[config.mk]
export PLATFORM = asap7
export DESIGN_NAME = approx_mant_mul_pipe
export DESIGN_NICKNAME = d
export VERILOG_FILES = /design/src/rtl/approx_mant_mul_pipe.sv
export SDC_FILE = /design/constraint.sdc
export NUM_CORES = 2
export LEC_CHECK = 0
export ABC_AREA = 1
export BUFFER_PORTS_ARGS = -buffer_cell BUFx2_ASAP7_75t_R
export CORE_ASPECT_RATIO = 0.6
export CORE_MARGIN = 1.2
export CORE_UTILIZATION = 60
export CORNER = BC
export DETAILED_ROUTE_END_ITERATION = 8
export PLACE_DENSITY = 0.79
export SLEW_MARGIN = 25
export SYNTH_ARGS = -nofsm -noshare
export SYNTH_HDL_FRONTEND = slang
export SYNTH_SLANG_ARGS = --single-unit
export TNS_END_PERCENT = 1
[constraint.sdc]
# times in ps, capacitances in fF
create_clock -name clk -period 855 [get_ports clk]
set_clock_uncertainty 20 [all_clocks]
set_input_delay 213.75 -clock clk [delete_from_list [all_inputs] [get_ports clk]]
set_output_delay 213.75 -clock clk [all_outputs]
set_load 5 [all_outputs]
[src/rtl/approx_mant_mul_pipe.sv]
// Three-stage elastic approximate mantissa multiplier: (1.x)*(1.y) with LP0, LP1 or exact mode,
// normalised to [1,2) with the integer part reported on shift.
module approx_mant_mul_pipe #(
  parameter int WIDTH = 23,
  parameter int TRUNC = 8,
  parameter int TAG_W = 4
) (
  input  logic             clk,
  input  logic             rst,
  input  logic             in_valid,
  output logic             in_ready,
  input  logic [WIDTH-1:0] mantissa_1,
  input  logic [WIDTH-1:0] mantissa_2,
  input  logic [1:0]       mode,
  input  logic [TAG_W-1:0] in_tag,
  output logic             out_valid,
  input  logic             out_ready,
  output logic [WIDTH-1:0] mantissa_out,
  output logic [1:0]       shift,
  output logic [TAG_W-1:0] out_tag
);

  localparam int PW = 2*WIDTH + 2;
  localparam logic [WIDTH-1:0] TRUNC_MASK = {WIDTH{1'b1}} << (WIDTH - TRUNC);

  logic             v1, v2, v3;
  logic             en1, en2, en3;
  logic [WIDTH-1:0] x1, y1;
  logic [1:0]       mode1;
  logic [TAG_W-1:0] tag1, tag2, tag3;
  logic [WIDTH:0]   sum2;
  logic [2*WIDTH-1:0] pp2;
  logic [WIDTH-1:0] mant3;
  logic [1:0]       shift3;

  logic [2*WIDTH-1:0] pp_full, pp_trunc, pp_sel;
  logic [PW-1:0]      prod;
  logic [WIDTH-1:0]   mant_n;
  logic [1:0]         shift_n;
  logic               unused_prod_lsbs;

  // Ready chain depends only on stage occupancy and out_ready so bubbles collapse.
  assign en3      = ~v3 | out_ready;
  assign en2      = ~v2 | en3;
  assign en1      = ~v1 | en2;
  assign in_ready = en1;

  always_comb begin
    pp_full  = {{WIDTH{1'b0}}, x1} * {{WIDTH{1'b0}}, y1};
    pp_trunc = {{WIDTH{1'b0}}, x1 & TRUNC_MASK} * {{WIDTH{1'b0}}, y1 & TRUNC_MASK};
    case (mode1)
      2'd0:    pp_sel = '0;
      2'd1:    pp_sel = pp_trunc;
      default: pp_sel = pp_full;
    endcase
  end

  // prod holds 1 + X + Y + partial product with 2 integer and 2*WIDTH fraction bits.
  always_comb begin
    prod = {2'b01, {(2*WIDTH){1'b0}}}
         + {1'b0, sum2, {WIDTH{1'b0}}}
         + {2'b00, pp2};
    shift_n = prod[PW-1:PW-2];
    if (prod[PW-1]) mant_n = prod[2*WIDTH:WIDTH+1];
    else            mant_n = prod[2*WIDTH-1:WIDTH];
  end

  assign unused_prod_lsbs = ^prod[WIDTH-1:0];

  always_ff @(posedge clk) begin
    if (rst) begin
      v1     <= 1'b0;
      v2     <= 1'b0;
      v3     <= 1'b0;
      x1     <= '0;
      y1     <= '0;
      mode1  <= '0;
      tag1   <= '0;
      sum2   <= '0;
      pp2    <= '0;
      tag2   <= '0;
      mant3  <= '0;
      shift3 <= '0;
      tag3   <= '0;
    end else begin
      if (en1) begin
        v1 <= in_valid;
        if (in_valid) begin
          x1    <= mantissa_1;
          y1    <= mantissa_2;
          mode1 <= mode;
          tag1  <= in_tag;
        end
      end
      if (en2) begin
        v2 <= v1;
        if (v1) begin
          sum2 <= {1'b0, x1} + {1'b0, y1};
          pp2  <= pp_sel;
          tag2 <= tag1;
        end
      end
      if (en3) begin
        v3 <= v2;
        if (v2) begin
          mant3  <= mant_n;
          shift3 <= shift_n;
          tag3   <= tag2;
        end
      end
    end
  end

  assign out_valid    = v3;
  assign mantissa_out = mant3;
  assign shift        = shift3;
  assign out_tag      = tag3;

endmodule

# Yosys cells after proc, flatten, opt, wreduce, memory -nomap -nowiden
# Cells that the tools add are included.
word_totals:
  register_bits: 158
  output_inout_bits: 31
  word_cells: 31
op_classes:
  n_addsub: 3
  mul: 2
  eq_ne: 1
  n_mux: 2
  bitwise_logic: 6
  n_reduce_logical: 4
op_table:
  columns: ["op", "count"]
  rows:
  - ["$pmux 46 s2", 1]
  - ["$add 47x47->48 const A", 1]
  - ["$add 48x46->48", 1]
  - ["$mul 23x23->46", 1]
  - ["$add 23x23->24", 1]
  - ["$mux 23", 1]
  - ["$mul 8x8->16", 1]
  - ["$reduce_and 2->1", 3]
  - ["$not 1->1", 3]
  - ["$or 1x1->1", 3]
  - ["$eq 2x1->1 const B", 1]
  - ["$logic_not 2->1", 1]

# Longest topological paths before layout
logic_depth:
  ltp_word: 5
  ltp_mapped: 31
  depth_no_buf: 31

# Least setup slack after synthesis
# Ideal clock, no wire load.
synth_path:
  path_type: "reg2reg"
  from: "register x1[21]"
  to: "register pp2[38]"
  setup_time_ps: 15.4
  arrival_time_ps: 663.1
  path_slack_ps: 156.5
  path_stages_with_launch: 31
  n_path_buf: 3
  path_cell_list: "DFFHQNx1 > BUFx6f > BUFx2 > BUFx2 > NOR2x1 > FAx1 > INVx1 > FAx1 > INVx1 > FAx1 > INVx1 > FAx1 > INVx1 > FAx1 > INVx1 > FAx1 > INVx1 > FAx1 > XOR2x2 > AND2x2 > AND2x2 > AND3x1 > INVx1 > OR3x1 > OA21x2 > INVx2 > AO21x1 > AO21x1 > OAI21x1 > AO21x1 > AOI21x1"
synth_between:
  elab_chain_len: 2
  elab_cells_between_ends: 3
synth_lines:
  columns: ["element", "line_no", "source"]
  rows:
  - ["start: declaration", "28", "logic [WIDTH-1:0] x1, y1;"]
  - ["start signal: assignment", "89", "x1 <= mantissa_1;"]
  - ["$mul 23x23->46 or $mul 8x8->16 (tied branches)", "49, 50", null]
  - ["$pmux 46 s2 *", "51", "case (mode1)"]
  - ["end signal: assignment", "99", "pp2 <= pp_sel;"]
  - ["end: declaration", "32", "logic [2*WIDTH-1:0] pp2;"]
# Mark *: on every way between the ends. The rest lies on a longest branch, timed or not.
# A chain may end at the register's enable or synchronous reset.

# Worst setup path after layout
layout_path:
  from: "register y1[17]"
  to: "register pp2[42]"
layout_between:
  elab_chain_len: 2
  elab_cells_between_ends: 3
layout_lines:
  columns: ["element", "line_no", "source"]
  rows:
  - ["start: declaration", "28", null]
  - ["start signal: assignment", "90", "y1 <= mantissa_2;"]
  - ["$mul 23x23->46 or $mul 8x8->16 (tied branches)", "49, 50", null]
  - ["$pmux 46 s2 *", "51", null]
# Marks and branches as above.

==> results.txt <==
* Required time of the critical path: 882 ps
- Cell count of the worst hold path: 1
- The highest layer touched by signal routing is M6.
- For this block, the initial DRC count from the detailed router was 669.
* Fraction of the yosys area taken by sequential cells: a little over a tenth
- For this run, design rule violations remaining after detail routing come to 0.
- Counting cells, the worst reg-to-reg path comes to 27.
* Net switching power: 974.1 µW
* Remaining max-slew budget at the tightest pin: about 44%
* Worst Setup End Kind: flip-flop
- 0 antenna diodes ended up in the layout.
* Aggregate global routing overflow: 0
* Synth warnings: 1
- P_int: 1.001 mW
- The detailed router put a total of between 3000 and 4000 µm of wire on M2.
* Area grow syn2layout: 4.199%
- Hold Path Sink: tag2[0]
- M4 Wirelength: between 2000 and 2500 µm
- The average instance in the mapped netlist occupies 0.1061 µm².
- The synthesized design contains between 100 and 150 register bits.
- Setup TNS Final: 0 ps
- Routability-driven placement finished with a final weighted congestion of 0.6936.
- Final net count: ~4000
* Register clock-pin slew on the reported worst setup and hold paths: 15 ps
* Startpoint kind of the worst setup timing path: flip-flop
- The cell area that synthesis handed to floorplanning was roughly 370 µm².
* Cell Rows: 70
- Worst slack, placed: approximately 89 ps
- Worst-skew pair later-pin latency: 68 ps
- Summing all flip-flop and latch instances after layout gives between 30 and 40 µm².
* Via count normalized by instance count: around 7.3
- Status: complete, no violations
* FF-to-FF End: pp2[42]
- Via count of the first global-routing pass: roughly 24000
- Number of ports placed on the die boundary: 87
- Global routing consumed, over all layers together, between 15 and 20% of the routing resources.
- Part of the total power dissipated in combinational logic: 67.4%
- The clock tree synthesis step divided the H-tree into 4 levels.
- Vias: roughly 27000
- Post-route total power: 1.976 mW
- Final Worst Setup Slack: about 64 ps
- Arr. time, crit path: ~820 ps
* Port bufs: between 80 and 90
* First-pass GRT wire length: 14010 µm
- By area the synthesized netlist is led by FAx1_ASAP7_75t_R, NOR2x1_ASAP7_75t_R, INVx1_ASAP7_75t_R.
* Chip Height: around 22 µm
- Synthesized net count: about 4000
- Class of the tightest hold or removal check: flip-flop to flip-flop
- In this run the remaining antenna-violating nets after routing total 0.
- Core outline area: between 600 and 700 µm²
* Buffer count from post-CTS setup fixing: 0
- For this design, the sink count on the clock tree is 135.
- Yosys top cell area share: between 20% and 30%
- Ratio of cells with drive above 1 in the final layout: around a fifth
- Finish-stage setup viols: 0
- The layout has ~3200 filler cells.
- Summed over all layers, the routed wires come to roughly 9300 µm.
- Part of the total power dissipated in sequential elements: 14.7%
- Setup CP Type: flip-flop to flip-flop
- Static Leakage: approximately 270 nW
* Upper clock frequency limit: between 1000 and 1500 MHz
* HPWL after DPL: 7786 µm
- Dominant cell type by count on the critical path: INVx1_ASAP7_75t_R
- In this run the clock root is driven by a BUFx8_ASAP7_75t_R.
- Entering global routing, the biggest net connects ~60 pins.
* Number of max-cap violations: 0
* Number of instances in the synthesized netlist: ~3500
* Total length of routed M3 wires: 3612 µm
- Netlist cell types: between 40 and 50
- The final number of hold-violating endpoints is 0.
- In this run the register-to-register setup slack is roughly 64 ps.
- The library cell used most frequently in the layout, excluding fill and tap cells, is INVx1_ASAP7_75t_R.
* Unrepaired setup endpoints after global routing: false
- Largest fanout on the critical path: 11
- VDD sags by at most ~3600 µV.
- Final Max Slew Viols: 0
- TritonCTS Buffers: 17
- FAx1_ASAP7_75t_R takes more of the synthesized area than any other cell.
* Transition time at the pin with the least slew margin: approximately 180 ps
- No sink is reached through more buffers than the 2 on the longest clock path.
- Starting utilization of the core area: about three fifths
* Cells resized by post-CTS repair: 0
* Post-DR wirelength/cell: 2.504 µm
- The die covers 748.3 µm².
* Quantity of hold-fixing buffers added after cts: 0
- The worst hold path begins at tag2[0].
* Pre-antenna DRT Iters: 6
- The slowest stage of the critical path is the DFFHQNx1_ASAP7_75t_R cell.
* Final Critical Period: between 700 and 800 ps
* Top library cells by usage in the layout, fill and taps aside: INVx1_ASAP7_75t_R, NOR2x1_ASAP7_75t_R, FAx1_ASAP7_75t_R, XOR2x2_ASAP7_75t_R, NAND2x1_ASAP7_75t_R
* CTS tree: built
- Width of the die: ~35 µm
* Launch instance of the worst register-to-register path: y1[17]
- Footprint of the multi-input gates: about 280 µm²
* Post-route clock period utilization: between 90 and 100%
- In this run switching power makes up between 40% and 50% of total power.
- Power per standard cell area: between 5000 and 6000 nW/µm²
- For this run, the slowest stage of the critical path takes around 73 ps.
- Share of power burned in the clock network: ~18%
## power groups by stage
stage          clock network, mW  logic, mW  registers [mW]
2_1_floorplan                  0       1.20           0.277
3_3_place_gp                   0       1.30           0.296
3_5_place_dp                   0       1.32           0.296
4_1_cts                    0.352       1.32           0.290
5_1_grt                    0.360       1.38           0.291
6_report                   0.353       1.33           0.290
## synthesized netlist by cell type (all sizes together)
cell	number
AOI21	110
NOR2	601
XOR2	227
OAI21	40
INV	965
AO22	4
XNOR2	35
AO21	201
OA22	2
DFFHQN	135
AO32	21
OA211	51
BUF	155
AND2	146
NOR3	1
AO221	5
FA	440
AOI221	4
NAND3	10
AND4	1
OR2	8
MAJ	12
OAI22	2
AND3	47
OR3	2
NAND2	215
AOI211	1
AOI22	3
OA21	59
## registers in the layout, summed over array words and instances (netlist names), 2 cells and up
name,flops
out_tag,4
tag2,4
tag1,4
sum2,24
pp2,23
mantissa_out,23
mode1,2
x1,23
y1,23
shift,2
## kinds of logic after synthesis
family                   synth area share [%]
AND/OR/NAND/NOR                         24.68
flip-flops                              10.60
XOR/XNOR                                11.33
buffers and inverters                   14.60
adder cells (fa/ha/maj)                 24.60
AO/OA/AOI/OAI                           14.21
## worst max-delay path: cells and delay by family, from the launching register on
family	cells	cell delay (ps)
compound gates	6	99
xor+xnor	1	38
fa+ha+maj	7	294
buf+inv	9	153
flops	1	73
simple gates	4	90
## final cells by class
class | count | share of cell area [%]
clock buffers | 18 | 1.401
flip-flops and latches | 135 | 10.17
inverters | 965 | 10.93
well taps | 176 | 1.326
repair buffers | 155 | 3.495
clock inverters | 14 | 0.8888
multi-input cells | 2248 | 71.79
## metrics by stage
| stage | cells | area, µm² | hold slack, ps | utilization, % |
|---|---|---|---|---|
| after floorplan | 3503 | 371.5 | 14.31 | - |
| after global placement | 3674 | 377.1 | 15.11 | 62.21 |
| after detailed placement | 3677 | 377.6 | 15.41 | 62.29 |
| after CTS | 3709 | 386.5 | 15.68 | 63.75 |
| after global routing | 3711 | 387.1 | 16.78 | 63.86 |
| final | 3711 | 387.1 | 15.43 | 63.86 |
## worst max-delay path by stage
stage	from	cells after the start	to	slack, ps
6_report	y1[17]	27	pp2[42]	64
4_1_cts	y1[17]	27	pp2[42]	84
2_1_floorplan	x1[21]	30	pp2[38]	156
3_3_place_gp	y1[17]	27	pp2[38]	104
3_5_place_dp	y1[17]	27	pp2[38]	89
5_1_grt	y1[17]	27	pp2[42]	47
## metal layers
metal  track usage (%)  up-vias
M1                   -     9264
M2               38.05    14700
M3               23.39     2999
M4               11.79      224
M5               1.427       37
M6              0.6029        0
M7                   0        -
Note: power is estimated with default switching activity, not from simulation.
